File: src/rtl/mem_access_sequencer.sv
// rtl/mem_access_sequencer.sv - shared RAM port sequencer for instruction fetch and data access
// Optional wait-state watchdog enabled by defining TIMEOUT_EN.
module mem_access_sequencer #(
  parameter int TIMEOUT_CYCLES = 255
) (
  input  logic        CLK,
  input  logic        RST,
  input  logic [31:0] iaddr,
  input  logic [31:0] daddr,
  input  logic [31:0] dstore,
  input  logic        MemRead,
  input  logic        MemWr,
  input  logic        halt,
  input  logic        ramready,
  input  logic [31:0] ramload,
  output logic [31:0] ramaddr,
  output logic [31:0] ramstore,
  output logic        ramREN,
  output logic        ramWEN,
  output logic [31:0] instruction,
  output logic [31:0] dload,
  output logic        pc_en,
  output logic        halted,
  output logic        timeout
);

  localparam logic [2:0] S_IDLE  = 3'd0;
  localparam logic [2:0] S_FETCH = 3'd1;
  localparam logic [2:0] S_EXEC  = 3'd2;
  localparam logic [2:0] S_DATA  = 3'd3;
  localparam logic [2:0] S_HALT  = 3'd4;

  logic [2:0] state;
  logic [2:0] next_state;
  logic       wait_expired;

`ifdef TIMEOUT_EN
  localparam logic [7:0] TIMEOUT_LIMIT = 8'(TIMEOUT_CYCLES);

  logic [7:0] wait_cnt;
  logic       waiting;

  assign waiting      = ((state == S_FETCH) || (state == S_DATA)) && !ramready;
  assign wait_expired = waiting && ((wait_cnt + 8'd1) == TIMEOUT_LIMIT);

  // Any completed access or state change leaves the counter at zero, so it
  // is already clear on every entry to FETCH or DATA.
  always_ff @(posedge CLK or posedge RST) begin
    if (RST) begin
      wait_cnt <= 8'd0;
      timeout  <= 1'b0;
    end else begin
      wait_cnt <= waiting ? wait_cnt + 8'd1 : 8'd0;
      if (wait_expired)
        timeout <= 1'b1;
    end
  end
`else
  assign wait_expired = 1'b0;
  assign timeout      = 1'b0;
`endif

  // Strobes and address are decoded from state so reset drops them at once.
  always_comb begin
    next_state = state;
    ramaddr    = 32'd0;
    ramstore   = 32'd0;
    ramREN     = 1'b0;
    ramWEN     = 1'b0;
    pc_en      = 1'b0;
    case (state)
      S_IDLE: next_state = S_FETCH;
      S_FETCH: begin
        ramREN  = 1'b1;
        ramaddr = iaddr;
        if (ramready)
          next_state = S_EXEC;
        else if (wait_expired)
          next_state = S_HALT;
      end
      S_EXEC: begin
        if (halt)
          next_state = S_HALT;
        else if (MemWr || MemRead)
          next_state = S_DATA;
        else begin
          pc_en      = 1'b1;
          next_state = S_FETCH;
        end
      end
      S_DATA: begin
        ramaddr = daddr;
        if (MemWr) begin
          ramWEN   = 1'b1;
          ramstore = dstore;
        end else begin
          ramREN = 1'b1;
        end
        if (ramready) begin
          pc_en      = 1'b1;
          next_state = S_FETCH;
        end else if (wait_expired) begin
          next_state = S_HALT;
        end
      end
      S_HALT:  next_state = S_HALT;
      default: next_state = S_IDLE;
    endcase
  end

  always_ff @(posedge CLK or posedge RST) begin
    if (RST) begin
      state       <= S_IDLE;
      instruction <= 32'd0;
      dload       <= 32'd0;
      halted      <= 1'b0;
    end else begin
      state <= next_state;
      if ((state == S_FETCH) && ramready)
        instruction <= ramload;
      if ((state == S_DATA) && ramready && !MemWr)
        dload <= ramload;
      if (next_state == S_HALT)
        halted <= 1'b1;
    end
  end

endmodule
File: config.mk
export PLATFORM = ihp-sg13g2
export DESIGN_NAME = mem_access_sequencer
export DESIGN_NICKNAME = d
export VERILOG_FILES = /design/src/rtl/mem_access_sequencer.sv
export SDC_FILE = /design/constraint.sdc
export NUM_CORES = 1
export LEC_CHECK = 0
export BUFFER_PORTS_ARGS = -buffer_cell sg13g2_buf_2
export CELL_PAD_IN_SITES_DETAIL_PLACEMENT = 0
export CELL_PAD_IN_SITES_GLOBAL_PLACEMENT = 1
export CORE_MARGIN = 20
export CORE_UTILIZATION = 32
export DETAILED_ROUTE_END_ITERATION = 12
export GPL_ROUTABILITY_DRIVEN = 0
export MAX_ROUTING_LAYER = Metal4
export PLACE_DENSITY = 0.83
export SLEW_MARGIN = 20
export SYNTH_ARGS = -nofsm -noshare
export SYNTH_HDL_FRONTEND = slang
export SYNTH_SLANG_ARGS = --single-unit
File: constraint.sdc
create_clock -name CLK -period 2.2 [get_ports CLK]
set_clock_uncertainty 0.15 [all_clocks]
set_input_delay 0.22 -clock CLK [delete_from_list [all_inputs] [get_ports CLK]]
set_output_delay 0.22 -clock CLK [all_outputs]
set_load 0.005 [all_outputs]
==> results of run 1 <==
## sequential cells by signal, summed over array words and instances (netlist names)
| register | count |
|---|---|
| state | 3 |
| dload | 32 |
| halted | 1 |
| instruction | 32 |
## where the power goes
group / switching, W / internal, W / total [W]
Sequential: 0.000221 / 0.00249 / 0.00271
Combinational: 0.000828 / 0.00118 / 0.00201
Clock: 0.000354 / 0.000563 / 0.000918
## cells by family (layout without fill, tap and decap cells)
kind of cell    count (synthesis)  in the layout  synth area share
compound gates                 38             38            0.0770
buf+inv                        55            404            0.0746
simple gates                   81             81             0.114
mux                            64             64             0.190
flops                          68             68             0.544
other cells                     1              1           0.00118
## metrics by stage
stage	area, um^2	cells	utilization	setup WS, ps	hold slack (ps)
after global routing	9600	656	0.527	55.2	102
after global placement	8540	588	0.469	560	151
after CTS	9570	652	0.525	131	84.8
after floorplan	6130	307	-	434	145
after detailed placement	8540	588	0.469	467	152
final	9600	656	0.527	177	88.0
## final cells by class
type / instances / area (um^2)
flip-flops and latches: 68 / 3330
multi-input cells: 183 / 2330
tie cells: 1 / 7.26
clock buffers: 17 / 392
fillers: 1004 / 8630
clock inverters: 12 / 65.3
inverters: 36 / 196
repair buffers: 339 / 3270
## path summary, 6_finish.rpt
path	start	end	slack (ps)	cells after the start
setup / recovery	state[2]	ramaddr[15]	180	8
hold / removal	ramready	state[1]	90	4
setup reg to reg	state[0]	instruction[18]	600	7
hold reg to reg	halted	halted	160	1
max in group asynchronous	RST	dload[24]	970	5
min in group asynchronous	RST	dload[18]	390	3
## worst register-to-register path: cells and delay by family (launching register included)
family        cells  stage delay, ps
simple gates      1             160
buf+inv           5             770
flops             1             200
mux               1             210
## what timing repair did
action                     CTS  global route
setup endpoints to repair    0            16
hold endpoints to repair    67             0
setup buffers                0             4
hold buffers                35             0
## layer usage
| layer | up-vias | global-route usage |
|---|---|---|
| Metal1 | 1745 | - |
| Metal5 | - | - |
| Metal3 | 39 | 0.141 |
| Metal4 | 0 | 0 |
| Metal2 | 1560 | 0.187 |
## layout by cell type, fill, tap and decap left out
cell,count
a21o_1,33
a21oi_1,2
a221oi_1,1
a22oi_1,1
and2_1,32
buf_1,33
buf_2,270
buf_4,2
buf_8,16
dfrbpq_1,68
dlygate4sd3_1,35
inv_1,48
mux2_1,64
nand2b_1,3
nand3b_1,2
nor2_1,35
nor2b_1,5
nor3_2,1
nor4_2,1
o21ai_1,1
or2_1,2
tielo,1
==> impl_metrics.py, run 1 <==
metrics = {
    "global_routing": {
        "gr-usage-all-layers": 0.112,
        "antenna_found_initial": 0,
        "overflow": 0,
        "grt_pass1_wl_um": 27900,
        "grt_max_degree": 17,
        "grt_pass1_vias": 3647,
    },
    "timing": {
        "hold_viol": 0,
        "worst_pin_slew_ps": 335,
        "finalSetupViolCount": 0,
        "tns_ps": 0,
        "drv_fanout": 1,
        "clock.fmax_mhz": 494,
        "min_period_ps": 2020,
        "rsz0062_at_grt": "no",
        "max_slew_margin": 0.866,
        "period_share": 0.919,
        "final_max_slew_viol_count": 0,
    },
    "cts": {
        "cts_made_buffers": 17,
        "clk_pin_slew_ps": 30,
        "worstSkewPairLatency_ps": 320,
        "clockRootBuffer": "buf_4",
        "cts_sinks": 68,
        "htreeDepth": 4,
        "cts_tree": "built",
        "cts_resized": 0,
        "clock_path_buffers": 2,
    },
    "detailed_routing": {
        "ant_nets": 0,
        "wl_metal3_um": 9840,
        "dr.pass1.iters": 5,
        "num_vias": 3344,
        "detail_route.wl_per_cell_um": 30.4,
        "wl_metal4_um": 133,
        "wl_um": 20000,
        "viasPerCell": 5.10,
        "drt_drc_violations_left": 0,
        "first_iter_violations": 169,
        "top_layer": "Metal4",
        "wl_metal2_um": 9980,
    },
    "power": {
        "total_power_w": 0.00564,
        "p_leak_nw": 621,
        "powerDensity_nw_per_um2": 588,
        "irDropWorstVdd_uv": 4670,
    },
    "run_status": {
        "violations": "max-fanout violations",
        "status": "finished, violations left",
    },
    "worst_setup_path": {
        "arrival_ps": 1650,
        "slowest_stage": "dfrbpq_1",
        "cp_common_cell": "buf_1",
        "critPathMaxStageDelay_ps": 260,
        "end_kind": "output port",
        "crit_chain": "nand3b_1, buf_1, buf_1, buf_1, buf_1, nor2_1, a21o_1, buf_2",
        "crit_family": "buffers and inverters",
        "critPathKind": "flop to output port",
        "worstPathMaxFanout": 8,
        "timing.critical_path.buf_inv": 5,
        "worstPathRequired_ps": 1830,
        "start_kind": "flop",
    },
    "floorplanning": {
        "die_area_um2": 31800,
        "start_util": 0.336,
        "chipWidth_um": 178,
        "n_tap_cell": 0,
        "die_y_um": 178,
        "rows": 35,
        "coreArea_um2": 18200,
        "ios": 267,
    },
    "logic_synthesis": {
        "avgSynthCellArea_um2": 20.0,
        "synth_cells": 307,
        "synth-seq-cells": 68,
        "synth_cell_types": 21,
        "synth_fp_nets": 441,
        "synth_top_area_frac": 0.544,
        "synth_commonest_cells": "dfrbpq_1, mux2_1, inv_1",
        "yosys.area.top_type": "dfrbpq_1",
        "synth_ff_type": "dfrbpq_1",
        "yosys_warnings": 1,
        "ys_seq_area_frac": 0.544,
        "post-synth-top-count-cell": "dfrbpq_1",
        "synth.area.top_cells": "dfrbpq_1, mux2_1, a21o_1",
        "syn_area_um2": 6130,
    },
    "hold_path": {
        "hp-class": "primary input to flop",
    },
    "cells_and_area": {
        "drive_above_1_share": 0.442,
        "area.growth.synth_to_final_pct": 56.6,
        "num-nets-final": 780,
        "antennaDiodeCount": 0,
    },
    "run": {
        "max_cap_viol_count": 0,
    },
    "placement": {
        "dp_hpwl_um": 16000,
        "portBuffers": 265,
    },
}
No activity file was read; power rests on OpenSTA's default activity.
==> inputs of run 2 (changes only) <==
--- a/config.mk
+++ b/config.mk
@@ -10,6 +10,8 @@
 export CELL_PAD_IN_SITES_GLOBAL_PLACEMENT = 1
 export CORE_MARGIN = 20
 export CORE_UTILIZATION = 32
+export CTS_BUF_LIST = sg13g2_buf_8 sg13g2_buf_16
+export CTS_CLUSTER_SIZE = 6
 export DETAILED_ROUTE_END_ITERATION = 12
 export GPL_ROUTABILITY_DRIVEN = 0
 export MAX_ROUTING_LAYER = Metal4
==> impl_metrics.py, run 2 (synthesized netlist as in run 1, its figures left out) <==
metrics = {
    "placement": {
        "dp_hpwl_um": 16000,
        "placed_area_um2": 8540,
        "dp_cells": 588,
        "portBuffers": 265,
        "post-place-ws_ps": 467,
    },
    "global_routing": {
        "gr-usage-all-layers": 0.113,
        "grt_pass1_wl_um": 28100,
        "grt_max_degree": 17,
        "antenna_found_initial": 0,
        "grt_pass1_vias": 3685,
        "overflow": 0,
    },
    "power": {
        "swShare": 0.240,
        "irDropWorstVdd_uv": 5980,
        "total_power_w": 0.00627,
        "p_leak_nw": 612,
        "combPwrFrac": 0.320,
        "powerDensity_nw_per_um2": 633,
        "seqPwrFrac": 0.433,
        "switchingPower_w": 0.00150,
        "p_int_w": 0.00477,
        "clockPowerShare": 0.247,
    },
    "floorplanning": {
        "rows": 35,
        "coreArea_um2": 18200,
        "start_util": 0.336,
        "die_y_um": 178,
        "ios": 267,
        "chipWidth_um": 178,
        "n_tap_cell": 0,
        "die_area_um2": 31800,
    },
    "detailed_routing": {
        "drt_drc_violations_left": 0,
        "detail_route.wl_per_cell_um": 31.1,
        "wl_um": 20200,
        "dr.pass1.iters": 6,
        "ant_nets": 0,
        "num_vias": 3354,
        "viasPerCell": 5.15,
        "first_iter_violations": 209,
    },
    "worst_setup_path": {
        "timing.rr.end": "dload[31]",
        "worstPathRequired_ps": 1830,
        "critPathKind": "flop to output port",
        "end_kind": "output port",
        "reg2reg_slack_ps": 560,
        "arrival_ps": 1640,
        "start_kind": "flop",
        "rr_startpoint": "state[1]",
        "reg2reg_depth": 4,
        "worstPathMaxFanout": 8,
    },
    "cells_and_area": {
        "top_regs": "dload (32), instruction (32), state (3)",
        "layout_commonest_cell": "buf_2",
        "drive_above_1_share": 0.445,
        "num-nets-final": 775,
        "layout.cells.non_filler": 651,
        "fillers": 980,
        "final_cell_mix": "buf_2, dfrbpq_1, mux2_1, inv_1, nor2_1",
        "area.growth.synth_to_final_pct": 61.7,
        "antennaDiodeCount": 0,
        "fin_area_um2": 9910,
    },
    "timing": {
        "clock.fmax_mhz": 496,
        "min_period_ps": 2010,
        "worst_pin_slew_ps": 345,
        "drv_fanout": 1,
        "hold_viol": 0,
        "fin_ws_ps": 185,
        "max_slew_margin": 0.862,
        "rsz0062_at_grt": "no",
        "finalSetupViolCount": 0,
        "final_max_slew_viol_count": 0,
        "tns_ps": 0,
        "period_share": 0.916,
    },
    "cts": {
        "cts_made_buffers": 17,
        "clockRootBuffer": "buf_8",
        "clock_path_buffers": 2,
        "cts_sinks": 68,
        "cts_tree": "built",
        "htreeDepth": 4,
        "clk_pin_slew_ps": 30,
        "worstSkewPairLatency_ps": 280,
        "cts_resized": 0,
    },
    "run_status": {
        "status": "finished, violations left",
        "violations": "max-fanout violations",
    },
    "hold_path": {
        "hp-class": "primary input to asynchronous set/reset pin",
    },
    "run": {
        "max_cap_viol_count": 0,
    },
}
==> run 2: cell types whose count changed in the layout (fill, tap and decap cells not counted), sizes merged <==
cell	before	now
buf	321	317
dlygate4sd3	35	34
==> run 2: power by group through the flow <==
| stage | combinational, W | clock (W) | sequential (W) |
|---|---|---|---|
| after floorplan | 0.000941 | 0 | 0.00268 |
| after global placement | 0.00191 | 0 | 0.00271 |
| final | 0.00200 | 0.00155 | 0.00272 |
| after global routing | 0.00215 | 0.00162 | 0.00276 |
| after detailed placement | 0.00193 | 0 | 0.00272 |
| after CTS | 0.00200 | 0.00156 | 0.00271 |
==> run 2: per-layer routing <==
metal,track usage,wire (um)
Metal5,-,0
Metal4,0.00129,165
Metal3,0.142,9910
Metal2,0.188,10200
==> run 2: critical path, cell delays in order, from the launching register on <==
cell      delay [ps]
dfrbpq_1         260
nand3b_1         310
buf_1            210
buf_1            160
buf_1            160
nor2_1            80
a21o_1           100
buf_2             80
==> run 2: timing repair <==
item                                   CTS  global route
endpoints found under the hold margin   64             0
setup buffers                            0             0
hold buffers                            34             0
setup endpoints to repair                0             0
==> run 2: area by class of cell <==
cell class | count | area [um^2] | share of cell area
timing repair buffer | 334 | 3230 | 0.326
clock inverter | 12 | 65.3 | 0.00659
tie | 1 | 7.26 | 0.000732
multi-input combinational | 183 | 2330 | 0.235
inverter | 36 | 196 | 0.0198
clock buffer | 17 | 749 | 0.0756
sequential | 68 | 3330 | 0.336
==> run 2: worst max path at each step <==
stage,from,to,slack (ps),depth (start not counted)
final,state[1],ramaddr[15],190,7
after global routing,state[1],ramstore[8],20,6
after CTS,state[1],ramstore[8],160,6
after detailed placement,state[1],ramstore[8],470,6
after global placement,state[1],dload[14],560,4
after floorplan,RST,dload[0],430,1
==> run 2: metrics by stage <==
stage,utilization,hold slack [ps]
floorplan,-,145
global placement,0.469,151
detailed placement,0.469,152
CTS,0.544,20.5
global route,0.544,35.2
finish,0.544,45.3
==> inputs of run 3 (changes only) <==
--- a/config.mk
+++ b/config.mk
@@ -5,6 +5,7 @@
 export SDC_FILE = /design/constraint.sdc
 export NUM_CORES = 1
 export LEC_CHECK = 0
+export ABC_AREA = 1
 export BUFFER_PORTS_ARGS = -buffer_cell sg13g2_buf_2
 export CELL_PAD_IN_SITES_DETAIL_PLACEMENT = 0
 export CELL_PAD_IN_SITES_GLOBAL_PLACEMENT = 1
@@ -15,7 +16,7 @@
 export DETAILED_ROUTE_END_ITERATION = 12
 export GPL_ROUTABILITY_DRIVEN = 0
 export MAX_ROUTING_LAYER = Metal4
-export PLACE_DENSITY = 0.83
+export PLACE_DENSITY = 0.85
 export SLEW_MARGIN = 20
 export SYNTH_ARGS = -nofsm -noshare
 export SYNTH_HDL_FRONTEND = slang
==> impl_metrics.py, run 3 <==
metrics = {
    "placement": {
        "dp_hpwl_um": 17300,
        "post-place-ws_ps": 663,
        "portBuffers": 265,
    },
    "cts": {
        "clockRootBuffer": "buf_8",
        "clock_path_buffers": 2,
        "cts_made_buffers": 17,
        "htreeDepth": 4,
        "cts_setup_buffers": 0,
        "clk_pin_slew_ps": 30,
        "cts_resized": 0,
        "worstSkewPairLatency_ps": 280,
        "cts_sinks": 68,
        "cts_tree": "built",
    },
    "global_routing": {
        "grt_max_degree": 17,
        "grt_pass1_vias": 4047,
        "antenna_found_initial": 0,
        "gr-usage-all-layers": 0.113,
        "grt_pass1_wl_um": 30100,
        "overflow": 0,
    },
    "worst_setup_path": {
        "end_kind": "output port",
        "crit_family": "buffers and inverters",
        "reg2reg_depth": 6,
        "critPathKind": "flop to output port",
        "critPathLaunch": "state[0]",
        "crit_chain": "inv_1, nor2_2, inv_1, nor2_2, buf_1, buf_1, nand2_1, o21ai_1, buf_2",
        "start_kind": "flop",
        "worstPathRequired_ps": 1830,
        "path_depth": 9,
        "worstPathMaxFanout": 8,
        "critPathMaxStageDelay_ps": 210,
        "arrival_ps": 1430,
        "rr_startpoint": "state[1]",
        "slowest_stage": "dfrbpq_1",
        "timing.critical_path.buf_inv": 5,
    },
    "logic_synthesis": {
        "ys_seq_area_frac": 0.512,
        "synth_cells": 451,
        "synth.area.top_cells": "dfrbpq_1, nand2_1, o21ai_1",
        "post-synth-top-count-cell": "nand2_1",
        "avgSynthCellArea_um2": 14.4,
        "synth-seq-cells": 68,
        "syn_area_um2": 6510,
        "synth_top_area_frac": 0.512,
        "yosys_warnings": 1,
        "synth_fp_nets": 585,
        "synth_cell_types": 21,
        "yosys.area.top_type": "dfrbpq_1",
        "synth_commonest_cells": "nand2_1, inv_1, dfrbpq_1",
        "synth_ff_type": "dfrbpq_1",
    },
    "run": {
        "max_cap_viol_count": 0,
    },
    "detailed_routing": {
        "num_vias": 3982,
        "wl_metal4_um": 236,
        "dr.pass1.iters": 4,
        "wl_metal2_um": 12200,
        "viasPerCell": 4.99,
        "first_iter_violations": 162,
        "detail_route.wl_per_cell_um": 26.1,
        "ant_nets": 0,
        "drt_drc_violations_left": 0,
        "wl_um": 20800,
        "wl_metal3_um": 8450,
    },
    "power": {
        "p_leak_nw": 686,
        "powerDensity_nw_per_um2": 604,
        "irDropWorstVdd_uv": 11100,
    },
    "timing": {
        "tns_ps": 0,
        "rsz0062_at_grt": "no",
        "period_share": 0.818,
        "final_max_slew_viol_count": 0,
        "fin_ws_ps": 401,
        "hold_viol": 0,
        "drv_fanout": 1,
        "max_slew_margin": 0.907,
        "finalSetupViolCount": 0,
        "min_period_ps": 1800,
        "worst_pin_slew_ps": 234,
        "whs_ps": 29.1,
        "clock.fmax_mhz": 556,
    },
    "floorplanning": {
        "chipWidth_um": 183,
        "ios": 267,
        "n_tap_cell": 0,
        "start_util": 0.328,
        "die_y_um": 183,
        "rows": 37,
        "coreArea_um2": 19900,
        "die_area_um2": 33400,
    },
    "run_status": {
        "violations": "max-fanout violations",
        "status": "finished, violations left",
    },
    "hold_path": {
        "hp-start": "halt",
        "hp-class": "primary input to flop",
        "min_delay_path_depth": 3,
    },
    "cells_and_area": {
        "num-nets-final": 922,
        "antennaDiodeCount": 0,
        "layout_commonest_cell": "buf_2",
        "final_cell_mix": "buf_2, nand2_1, inv_1, dfrbpq_1, o21ai_1",
        "top_regs": "dload (32), instruction (32), state (3)",
        "area.growth.synth_to_final_pct": 56.0,
        "drive_above_1_share": 0.363,
    },
}
==> run 3: cell count changes after synthesis, sizes merged, moves of 10 or more <==
cell,previous run,this run
inv,36,74
a21o,33,0
nor2b,5,34
buf,19,29
nor2,35,5
nand2,0,132
o21ai,1,65
and2,32,0
nand3,0,36
mux2,64,0
==> run 3: per-layer routing <==
metal,vias to the layer above,share of wire,global-route usage
Metal3,59,0.41,0.120
Metal5,-,0,-
Metal2,1804,0.58,0.215
Metal1,2119,-,-
Metal4,0,0.011,0
==> run 3: cells by family (layout without fill, tap and decap cells) <==
| group | count (synthesis) | in the layout | synth area share |
|---|---|---|---|
| and+or+nand+nor | 213 | 213 | 0.262 |
| AOI/OAI and AO/OA | 66 | 66 | 0.0920 |
| DFF | 68 | 68 | 0.512 |
| other | 1 | 1 | 0.00111 |
| buffers and inverters | 103 | 450 | 0.133 |
==> run 3: metrics by stage <==
step / util / area (um^2) / total power [W] / std cells
floorplan: - / 6510 / 0.00364 / 451
global placement: 0.444 / 8820 / 0.00454 / 737
detailed placement: 0.444 / 8820 / 0.00459 / 737
CTS: 0.511 / 10200 / 0.00619 / 798
global route: 0.511 / 10200 / 0.00647 / 798
finish: 0.511 / 10200 / 0.00614 / 798
==> run 3: cell type report <==
cell class | count | area (um^2)
Sequential cell | 68 | 3330
Clock buffer | 17 | 749
Tie cell | 1 | 7.26
Inverter | 74 | 406
Clock inverter | 12 | 65.3
Multi-Input combinational cell | 279 | 2310
Timing Repair Buffer | 347 | 3290
Fill cell | 1169 | 9710
==> run 3: worst register-to-register path: stages, from the launching register on <==
cell	delay (ps)
dfrbpq_1	240
nand3_1	250
nor2b_2	250
buf_1	170
buf_1	180
nand3_1	120
nand2_1	60
==> run 3: power by group <==
| group | internal (W) | total, W | switching (W) |
|---|---|---|---|
| Sequential | 0.00251 | 0.00273 | 0.000222 |
| Clock | 0.00110 | 0.00155 | 0.000445 |
| Combinational | 0.000892 | 0.00186 | 0.000969 |
==> run 3: timing repair <==
action	in CTS	in global routing
endpoints found under the setup margin	0	0
hold endpoints to repair	64	0
hold buffers	32	0
==> run 3: worst paths after layout <==
check                      slack, ps          end
min in group asynchronous        110    dload[19]
min reg2reg                      130       halted
max in group asynchronous       1310     dload[5]
max                              400  ramaddr[22]
min                               30     state[2]
max reg2reg                      660     dload[0]
